File: src/rtl/alu_issue_stage.sv
// alu_issue_stage: RV32I decode/execute boundary register feeding the ALU (A, B, op) behind a valid/ready handshake.
// Optional ALU_ISSUE_FWD_EN adds a writeback bypass port into the rs1/rs2 operand selection.
module alu_issue_stage #(
    parameter int          XLEN     = 32,
    parameter logic [31:0] RESET_PC = 32'h0
) (
    input  logic            clk,
    input  logic            reset,
    input  logic            in_valid,
    output logic            in_ready,
    input  logic [XLEN-1:0] instr,
    input  logic [XLEN-1:0] pc,
    input  logic [XLEN-1:0] rs1_data,
    input  logic [XLEN-1:0] rs2_data,
    input  logic            flush,
    output logic            out_valid,
    input  logic            out_ready,
    output logic [XLEN-1:0] alu_a,
    output logic [XLEN-1:0] alu_b,
    output logic [3:0]      alu_op,
    output logic [4:0]      out_rd,
    output logic            reg_write,
    output logic            is_branch,
    output logic [2:0]      out_funct3,
    output logic [XLEN-1:0] out_pc,
`ifdef ALU_ISSUE_FWD_EN
    input  logic            wb_valid,
    input  logic [4:0]      wb_rd,
    input  logic [XLEN-1:0] wb_data,
`endif
    output logic            illegal
);
    localparam logic [6:0] OPC_OP     = 7'b0110011;
    localparam logic [6:0] OPC_OP_IMM = 7'b0010011;
    localparam logic [6:0] OPC_LUI    = 7'b0110111;
    localparam logic [6:0] OPC_AUIPC  = 7'b0010111;
    localparam logic [6:0] OPC_BRANCH = 7'b1100011;

    logic [6:0]      w_opc;
    logic [2:0]      w_f3;
    logic [4:0]      w_rd;
    logic [XLEN-1:0] w_rs1, w_rs2, w_imm_i, w_imm_u, w_a, w_b;
    logic [3:0]      w_op;
    logic            w_rw, w_br, w_ill, w_accept, w_shift;

    logic            r_valid, r_rw, r_br, r_ill;
    logic [XLEN-1:0] r_a, r_b, r_pc;
    logic [3:0]      r_op;
    logic [4:0]      r_rd;
    logic [2:0]      r_f3;

    assign w_opc    = instr[6:0];
    assign w_f3     = instr[14:12];
    assign w_rd     = instr[11:7];
    assign w_imm_i  = {{20{instr[31]}}, instr[31:20]};
    assign w_imm_u  = {instr[31:12], 12'b0};
    assign w_shift  = (w_f3 == 3'b001) | (w_f3 == 3'b101);
    assign in_ready = (~r_valid | out_ready) & ~flush;
    assign w_accept = in_valid & in_ready;

`ifdef ALU_ISSUE_FWD_EN
    assign w_rs1 = (wb_valid && wb_rd != 5'd0 && wb_rd == instr[19:15]) ? wb_data : rs1_data;
    assign w_rs2 = (wb_valid && wb_rd != 5'd0 && wb_rd == instr[24:20]) ? wb_data : rs2_data;
`else
    assign w_rs1 = rs1_data;
    assign w_rs2 = rs2_data;
`endif

    always_comb begin
        w_a   = '0;
        w_b   = '0;
        w_op  = 4'b0000;
        w_rw  = 1'b0;
        w_br  = 1'b0;
        w_ill = 1'b0;
        case (w_opc)
            OPC_OP: begin
                w_a  = w_rs1;
                w_b  = w_shift ? (w_rs2 & 32'h1F) : w_rs2;
                w_op = {instr[30], w_f3};
                w_rw = |w_rd;
            end
            OPC_OP_IMM: begin
                w_a  = w_rs1;
                w_b  = (w_f3 == 3'b101) ? {27'b0, instr[24:20]} : w_imm_i;
                w_op = {(w_f3 == 3'b101) & instr[30], w_f3};
                w_rw = |w_rd;
            end
            OPC_LUI: begin
                w_b  = w_imm_u;
                w_rw = |w_rd;
            end
            OPC_AUIPC: begin
                w_a  = pc;
                w_b  = w_imm_u;
                w_rw = |w_rd;
            end
            OPC_BRANCH: begin
                w_a  = w_rs1;
                w_b  = w_rs2;
                w_br = 1'b1;
                w_op = (w_f3[2:1] == 2'b10) ? 4'b0010 : (w_f3[2:1] == 2'b11) ? 4'b0011 : 4'b1000;
            end
            default: w_ill = 1'b1;
        endcase
    end

    // Data registers only move on accept; a drain or flush just drops valid.
    always_ff @(posedge clk or posedge reset) begin
        if (reset) begin
            r_valid <= 1'b0;
            r_a     <= '0;
            r_b     <= '0;
            r_op    <= 4'b0000;
            r_rd    <= 5'd0;
            r_rw    <= 1'b0;
            r_br    <= 1'b0;
            r_f3    <= 3'b000;
            r_pc    <= RESET_PC;
            r_ill   <= 1'b0;
        end else if (flush) begin
            r_valid <= 1'b0;
        end else if (w_accept) begin
            r_valid <= 1'b1;
            r_a     <= w_a;
            r_b     <= w_b;
            r_op    <= w_op;
            r_rd    <= w_rd;
            r_rw    <= w_rw;
            r_br    <= w_br;
            r_f3    <= w_f3;
            r_pc    <= pc;
            r_ill   <= w_ill;
        end else if (out_ready) begin
            r_valid <= 1'b0;
        end
    end

    assign out_valid  = r_valid;
    assign alu_a      = r_a;
    assign alu_b      = r_b;
    assign alu_op     = r_op;
    assign out_rd     = r_rd;
    assign reg_write  = r_rw;
    assign is_branch  = r_br;
    assign out_funct3 = r_f3;
    assign out_pc     = r_pc;
    assign illegal    = r_ill;
endmodule

File: config.mk
export PLATFORM = ihp-sg13g2
export DESIGN_NAME = alu_issue_stage
export DESIGN_NICKNAME = d
export VERILOG_FILES = /design/src/rtl/alu_issue_stage.sv
export SDC_FILE = /design/constraint.sdc
export NUM_CORES = 1
export LEC_CHECK = 0
export BUFFER_PORTS_ARGS = -buffer_cell sg13g2_buf_2
export CAP_MARGIN = 5
export CELL_PAD_IN_SITES_DETAIL_PLACEMENT = 0
export CELL_PAD_IN_SITES_GLOBAL_PLACEMENT = 1
export CORE_ASPECT_RATIO = 1.5
export CORE_UTILIZATION = 25
export DETAILED_ROUTE_END_ITERATION = 6
export PLACE_DENSITY = 0.6
export SLEW_MARGIN = 25
export SYNTH_ARGS = -nofsm -noshare
export SYNTH_HDL_FRONTEND = slang
export SYNTH_SLANG_ARGS = --single-unit
File: constraint.sdc
create_clock -name clk -period 2.65 [get_ports clk]
set_clock_uncertainty 0.05 [all_clocks]
set_input_delay 0.3975 -clock clk [delete_from_list [all_inputs] [get_ports clk]]
set_output_delay 0.3975 -clock clk [all_outputs]
set_load 0.01 [all_outputs]
==> results.ini, run 1 <==
[routing]
dr.pass1.iters = 4
drc_errors = 0
avgViaCountPerCell = 5.793
routed.top_layer = Metal4
dr_wl_metal4_um = 425
wl_metal3_mm = 13.36
routed_wl_mm = 29.08
wl_metal2_mm = 15.30
ant_nets = 0
vias = 4779
wl_per_cell_um = 35.25
drt_iter0_markers = 190

[power_and_ir_drop]
p_leak_nw = 1652
power_density_nw_per_um2 = 344.1
ir_drop_mv = 5.038

[layout]
final_cell_mix = 254 x buf_2, 126 x nand3_1, 112 x dfrbpq_1, 70 x buf_1, 65 x nand2_1
syn_to_final_growth_pct = 31.72
antenna_cells = 0
layout_commonest_cell = buf_2
nets = 960
drive_above_1_share = 0.3406

[setup_path]
cp-start-kind = primary input
end_kind = flop
required_ns = 2.77
crit_path_max_incr_delay_ns = 0.28
cp.depth = 7
critPathBufInv = 3
crit_fanout = 8
crit_top_cell = buf_1
cp_cell_sequence = buf_2 > nand3b_1 > buf_1 > nor3_2 > a21oi_1 > buf_1 > a22oi_1
crit_slowest_cell = nand3b_1
crit_family = simple AND/OR/NAND/NOR gates
critical_path_arrival_ns = 1.73
r2r_cells = 7
crit_type = primary input to flop

[timing]
worst_pin_slew_ns = 0.4999
maxSlewViolCount = 0
drv_fanout = 1
max_clock_freq_mhz = 619.9
finalSetupTns_ns = 0
finalCritPeriodShare = 0.6087
setup_violations = 0
rsz0062_at_grt = false
fin_ws_ns = 1.037
hold_viol = 0
slew_headroom = 0.8006
layout_min_cycle_time_ns = 1.613

[floorplan]
core_sq_um = 38180
io-pin-count = 246
nWellTaps = 0
die_h_um = 276.1
initial_utilization = 0.2537
rows = 63
die_w_um = 195.7
die_area_sq_um = 54030

[synthesis]
ys_seq_area_frac = 0.5666
synth.avg_cell_area_sq_um = 18.17
synthMuxAreaShare = 0.07495
synth_top_cell_by_area = dfrbpq_1
synth_xor_area_frac = 0
synth_comb_area_leader = simple AND/OR/NAND/NOR gates
synthDistinctLibCells = 26
synth_nets = 666
yosysWarnings = 1
yosys-top-cells-area = dfrbpq_1 57%, nand3_1 12%, mux2_1 7.5%
synth_compound_area_frac = 0.06241
synth_top_area_share = 0.5666
yosys.area_share.simple = 0.2252
syn-instance-count = 533
syn_area_sq_um = 9685
ys_ff_latch = 112

[placed_design]
hpwl_mm = 24.41
preCtsSetupSlack_ns = 0.6991
io_buffers = 245
routabilityCongestion = 0.5700

[clock_tree]
htreeDepth = 4
cts_sinks = 112
cts_resized = 0
clockRootBuffer = buf_8
postCtsHoldBufs = 0
tritoncts = done
clk_path_buf_depth = 2
cts_buffers = 17
clk_pin_slew_ns = 0.03
cts_setup_buffers = 0
clock_latency_ns = 0.30

[hold_path]
hold_depth = 2
worstHoldPathType = primary input to flop

[job]
drv_cap = 0

[global_route]
antenna_found_initial = 0
grt_overflow = 0
grt_pass1_wl_mm = 42.52
grt_pass1_vias = 5367
grt_max_degree = 17
globalRouteTotalUtil = 0.07212

[status]
status = complete, but fails checks
violations = max-fanout violations

[final timing paths]
check / startpoint / end / slack (ns)
hold reg to reg: out_funct3[2] / out_funct3[2] / 0.24
setup reg to reg: out_valid / alu_a[1] / 1.11
hold / removal: flush / out_valid / 0.18
setup / recovery: instr[3] / alu_b[15] / 1.04
min in group asynchronous: reset / alu_a[16] / 0.54
max in group asynchronous: reset / alu_b[27] / 1.48
[sequential cells by signal, summed over array words and instances (netlist names)]
register,cells
out_rd,5
alu_a,32
is_branch,1
illegal,1
reg_write,1
out_pc,32
out_funct3,3
alu_b,32
alu_op,4
out_valid,1
[report_power, final]
part,internal (mW),switching (mW)
sequential,2.48,0.0554
combinational,0.232,0.243
clock,0.904,0.478
[cells in the mapped netlist (all sizes together)]
library cell,number
nor3,25
mux2,40
a21oi,5
nor4,3
or4,1
nand2,65
or2,2
nand3,126
nor2,7
inv,29
a22oi,44
buf,51
a221oi,1
a21o,1
nand4,6
nand3b,2
o21ai,6
and3,1
nor2b,3
dfrbpq,112
nand2b,3
[layout make-up]
class                      instances  area [sq um]
multi-input combinational        341          3513
sequential                       112          5487
clock buffer                      17         749.3
fill                            2562         25420
inverter                          29         157.9
timing repair buffer             326          2850
[layer usage]
| layer | vias to the layer above | GRT usage |
|---|---|---|
| Metal4 | 0 | 0.0006555 |
| Metal2 | 2183 | 0.1760 |
| Metal5 | - | 0 |
| Metal3 | 49 | 0.1179 |
| Metal1 | 2547 | - |
[kinds of logic after synthesis]
group,after synthesis
AND/OR/NAND/NOR,244
flip-flops,112
multiplexers,40
buffers and inverters,80
AO/OA/AOI/OAI,57
[stage by stage]
stage	total power, mW	cells	instance area [sq um]	hold WS, ns	util
after floorplan	2.762	533	9685	0.2373	-
after global placement	3.036	808	12010	0.2259	0.3145
after detailed placement	3.037	808	12010	0.2269	0.3145
after CTS	4.439	825	12760	0.1613	0.3341
after global routing	4.548	825	12760	0.1589	0.3341
final	4.389	825	12760	0.1791	0.3341
(Power assumes the default switching activity.)
==> inputs of run 2 (changes only) <==
- PLACE_DENSITY: 0.6 -> 0.58
- clock period: 2.65 -> 1.5 ns (I/O delays scaled with it)
==> results.ini, run 2 (synthesized netlist as in run 1, its figures left out) <==
[timing]
max_clock_freq_mhz = 716.5
fin_ws_ns = 0.1043  ; -0.9326 ns
worst_pin_slew_ns = 0.3603  ; -0.1396 ns
finalCritPeriodShare = 0.9305
hold_viol = 0  ; unchanged
layout_min_cycle_time_ns = 1.396
setup_violations = 0  ; unchanged
slew_headroom = 0.8563  ; +0.05569
rsz0062_at_grt = false
drv_fanout = 1  ; unchanged
finalSetupTns_ns = 0  ; unchanged
maxSlewViolCount = 0  ; unchanged

[layout]
nets = 1030  ; +7.3%
syn_to_final_growth_pct = 44.25
multi_input_area_sq_um = 3518  ; +0.15%
antenna_cells = 0  ; unchanged
final_cell_mix = 267 x buf_2, 126 x nand3_1, 112 x dfrbpq_1, 65 x nand2_1, 61 x buf_1
layout_commonest_cell = buf_2
drive_above_1_share = 0.3453  ; +0.004645
register_area_sq_um = 5487  ; unchanged
fillers = 2448  ; -4.4%

[floorplan]
die_area_sq_um = 54030  ; unchanged
initial_utilization = 0.2537  ; unchanged
die_w_um = 195.7  ; unchanged
core_sq_um = 38180  ; unchanged
die_h_um = 276.1  ; unchanged
rows = 63  ; unchanged
io-pin-count = 246  ; unchanged
nWellTaps = 0  ; unchanged

[setup_path]
crit_fanout = 8  ; unchanged
end_kind = flop
crit_path_max_incr_delay_ns = 0.36  ; +0.08 ns
critical_path_arrival_ns = 1.54  ; -0.19 ns
crit_top_cell = buf_2
crit_slowest_cell = dlygate4sd3_1
crit_family = buffers and inverters
cp_cell_sequence = dlygate4sd3_1 > buf_2 > nor2b_1 > o21ai_1 > buf_2 > nand4_1 > nand3_1
crit_type = primary input to flop
critPathBufInv = 3  ; unchanged
cp-start-kind = primary input
required_ns = 1.65  ; -1.12 ns

[job]
drv_cap = 0  ; unchanged

[power_and_ir_drop]
total_power_mw = 7.915  ; +80%
ir_drop_mv = 4.316  ; -14%
power_density_nw_per_um2 = 566.6  ; +65%
p_leak_nw = 1612  ; -2.4%

[clock_tree]
clockRootBuffer = buf_8
clk_path_buf_depth = 2  ; unchanged
cts_buffers = 17  ; unchanged
cts_setup_buffers = 0  ; unchanged
clk_pin_slew_ns = 0.03  ; about the same
cts_sinks = 112  ; unchanged
clock_latency_ns = 0.29  ; about the same
tritoncts = done
htreeDepth = 4  ; unchanged

[placed_design]
routabilityCongestion = 0.5738  ; +0.67%
hpwl_mm = 25.37  ; +3.9%
io_buffers = 245  ; unchanged
preCtsSetupSlack_ns = 0.001535  ; -0.6976 ns

[routing]
vias = 5187  ; +8.5%
dr.pass1.iters = 4  ; unchanged
drc_errors = 0  ; unchanged
wl_per_cell_um = 34.70  ; -1.6%
avgViaCountPerCell = 5.796  ; about the same
ant_nets = 0  ; unchanged
routed_wl_mm = 31.06  ; +6.8%
drt_iter0_markers = 190  ; unchanged

[global_route]
grt_pass1_vias = 5550  ; +3.4%
grt_pass1_wl_mm = 43.99  ; +3.5%
globalRouteTotalUtil = 0.07554  ; +0.003423
grt_overflow = 0  ; unchanged
antenna_found_initial = 0  ; unchanged
grt_max_degree = 17  ; unchanged

[hold_path]
worstHoldPathType = primary input to flop

[status]
status = complete, but fails checks
violations = max-fanout violations

-- run 2: cell types whose count changed in the layout (fill, tap and decap cells not counted), sizes merged --
cell         delta
dlygate4sd3    +53
buf            +17
-- run 2: area by class of cell --
class | instances | share of cell area
flip-flops and latches | 112 | 0.3927
repair buffers | 396 | 0.2904
multi-input cells | 341 | 0.2518
clock buffers | 17 | 0.05364
inverters | 29 | 0.01143
-- run 2: power breakdown --
| part | internal, mW | switching [mW] |
|---|---|---|
| sequential | 4.37 | 0.101 |
| combinational | 0.513 | 0.464 |
| clock | 1.60 | 0.861 |
-- run 2: final timing paths --
kind                                from            end  slack, ns  cells past startpoint
min in group asynchronous          reset      alu_b[17]       0.22                      2
max in group asynchronous          reset      out_rd[0]       0.71                      5
max reg2reg                    out_valid       alu_b[5]       0.29                      7
min                         rs1_data[11]      alu_a[11]       0.06                      3
max                            instr[12]       alu_b[5]       0.10                      7
min reg2reg                out_funct3[2]  out_funct3[2]       0.24                      2
-- run 2: repair_timing --
| item | CTS | global route |
|---|---|---|
| gates resized for setup | 0 | 1 |
| hold endpoints to repair | 1 | 47 |
| endpoints found under the setup margin | 0 | 6 |
| hold buffers | 1 | 52 |
-- run 2: layer usage --
layer | GRT usage | vias to the layer above | routed length, um
Metal4 | 0 | 9 | 315
Metal3 | 0.1183 | 52 | 13780
Metal5 | 0 | - | 42
Metal2 | 0.1918 | 2437 | 16930
Metal1 | - | 2689 | -
-- run 2: tightest hold or removal path: cells and delay by family --
family | cells | cell delay [ns]
and+or+nand+nor | 2 | 0.10
buffers and inverters | 1 | 0.06
-- run 2: stage by stage --
step	hold slack [ns]	area, sq um	std cells	utilization
after global routing	0.004678	13970	895	0.3659
after global placement	0.2248	12350	825	0.3235
after detailed placement	0.2302	12350	825	0.3235
final	0.06199	13970	895	0.3659
after floorplan	0.2309	9687	533	-
after CTS	0.01235	13120	843	0.3436
==> inputs of run 3 (changes only) <==
- CORE_UTILIZATION: 25 -> 38
- HOLD_SLACK_MARGIN: default -> 0.08
- PLACE_DENSITY: 0.58 -> 0.83
==> results.ini, run 3 (synthesized netlist as in run 1, its figures left out) <==
[floorplan]
initial_utilization = 0.3862  ; +0.1325
die_w_um = 165.4  ; -16%
rows = 51  ; -19%
core_sq_um = 25080  ; -34%
die_h_um = 230.5  ; -16%
nWellTaps = 0  ; unchanged
die_area_sq_um = 38120  ; -29%
io-pin-count = 246  ; unchanged

[timing]
maxSlewViolCount = 0  ; unchanged
setup_violations = 0  ; unchanged
drv_fanout = 1  ; unchanged
hold_viol = 0  ; unchanged
worst_pin_slew_ns = 0.4050  ; +0.04466 ns
finalSetupTns_ns = 0  ; unchanged
layout_min_cycle_time_ns = 1.472  ; +0.07628 ns
fin_ws_ns = 0.02803  ; -0.07628 ns
rsz0062_at_grt = false
slew_headroom = 0.8385  ; -0.01781
finalCritPeriodShare = 0.9813  ; +0.05086
max_clock_freq_mhz = 679.4  ; -5.2%

[clock_tree]
cts_buffers = 17  ; unchanged
clock_latency_ns = 0.29  ; about the same
cts_sinks = 112  ; unchanged
htreeDepth = 4  ; unchanged
clk_path_buf_depth = 2  ; unchanged
clk_pin_slew_ns = 0.03  ; about the same
clockRootBuffer = buf_8
tritoncts = done

[setup_path]
end_kind = flop
required_ns = 1.62  ; -0.03 ns
crit_top_cell = nand3_1
cp-start-kind = primary input
rrSetupSlack_ns = 0.23  ; -0.06 ns
r2r_start = out_valid
critical_path_arrival_ns = 1.59  ; +0.05 ns
cp.depth = 7  ; unchanged
r2r_end = out_pc[2]
crit_slowest_cell = dlygate4sd3_1
cp-endpoint = alu_b[5]
cp_cell_sequence = dlygate4sd3_1 > buf_2 > nand2b_2 > buf_1 > nor4_2 > nand3_1 > nand3_1
crit_fanout = 6  ; -2
critPathLaunch = flush
r2r_cells = 5  ; -2
critPathBufInv = 3  ; unchanged
crit_type = primary input to flop
crit_family = simple AND/OR/NAND/NOR gates
crit_path_max_incr_delay_ns = 0.39  ; +0.03 ns

[global_route]
grt_overflow = 0  ; unchanged
grt_max_degree = 17  ; unchanged
antenna_found_initial = 0  ; unchanged
globalRouteTotalUtil = 0.1019  ; +0.02636
grt_pass1_vias = 5807  ; +4.6%
grt_pass1_wl_mm = 43.39  ; -1.4%

[placed_design]
routabilityCongestion = 0.5693  ; -0.78%
hpwl_mm = 23.19  ; -8.6%
io_buffers = 245  ; unchanged
place_area_sq_um = 12230  ; -0.95%
preCtsSetupSlack_ns = 0.07676  ; +0.07522 ns

[hold_path]
worstHoldPathType = primary input to flop
hold_depth = 3  ; unchanged

[routing]
avgViaCountPerCell = 5.927  ; +2.3%
wl_per_cell_um = 32.03  ; -7.7%
drt_iter0_markers = 328  ; +73%
drc_errors = 0  ; unchanged
dr.pass1.iters = 4  ; unchanged
vias = 5477  ; +5.6%
routed_wl_mm = 29.60  ; -4.7%
ant_nets = 0  ; unchanged

[layout]
design_area_sq_um = 14330  ; +2.5%
layout_commonest_cell = buf_2
final_cell_mix = 267 x buf_2, 126 x nand3_1, 112 x dfrbpq_1, 81 x dlygate4sd3_1, 69 x buf_1
syn_to_final_growth_pct = 47.92
antenna_cells = 0  ; unchanged
nets = 1059  ; +2.8%
drive_above_1_share = 0.3279  ; -0.01733

[power_and_ir_drop]
power_density_nw_per_um2 = 553.6  ; -2.3%
ir_drop_mv = 5.692  ; +32%
p_leak_nw = 795.4  ; -51%

[job]
drv_cap = 0  ; unchanged

[status]
violations = max-fanout violations
status = complete, but fails checks

## run 3: cell types whose count changed in the layout (fill, tap and decap cells not counted)
cell and change:
a21oi_1 -1, a21oi_2 +1, buf_1 +8, buf_8 -7
dlygate4sd3_1 +28
## run 3: power by group
part           switching [mW]  total (mW)  internal, mW
registers               0.105        4.48          4.37
logic                   0.475        1.02         0.543
clock network           0.838        2.43          1.60
total                    1.42        7.93          6.51
## run 3: tightest hold or removal path: cells and delay by family
| kind | cells | cell delay, ns |
|---|---|---|
| buffers and inverters | 1 | 0.06 |
| AND/OR/NAND/NOR | 2 | 0.12 |
## run 3: worst min-delay path by stage
stage                       from   endpoint  slack, ns
floorplan                  flush  out_valid       0.23
global placement       reg_write  reg_write       0.23
detailed placement     reg_write  reg_write       0.23
CTS                    instr[10]  out_rd[3]       0.08
global route           instr[20]   alu_b[0]       0.09
finish              rs1_data[14]  alu_a[14]        0.1
## run 3: per-stage QoR
stage,util,hold slack (ns),power (mW),std cells
after floorplan,-,0.2309,4.865,533
after global placement,0.4875,0.2281,5.362,825
after detailed placement,0.4878,0.2316,5.387,826
after CTS,0.5678,0.08106,7.962,920
after global routing,0.5713,0.08742,8.166,924
final,0.5713,0.09766,7.931,924
## run 3: layer usage
layer,vias to the layer above,routed length (um),track usage
Metal2,2603,15690,0.2564
Metal4,2,731,0.001599
Metal5,-,4,0
Metal3,132,13170,0.1573
Metal1,2740,-,-
## run 3: timing repair
item | CTS | global route
endpoints found under the hold margin | 72 | 4
endpoints found under the setup margin | 0 | 41
resized for setup | 0 | 8
hold buffers | 77 | 4
setup buffers | 0 | 0
## run 3: final cells by class
type                    count  area (sq um)
flip-flops and latches    112          5487
multi-input cells         341          3524
repair buffers            425          4407
inverters                  29         159.7
clock buffers              17         749.3
fillers                  1297         10750
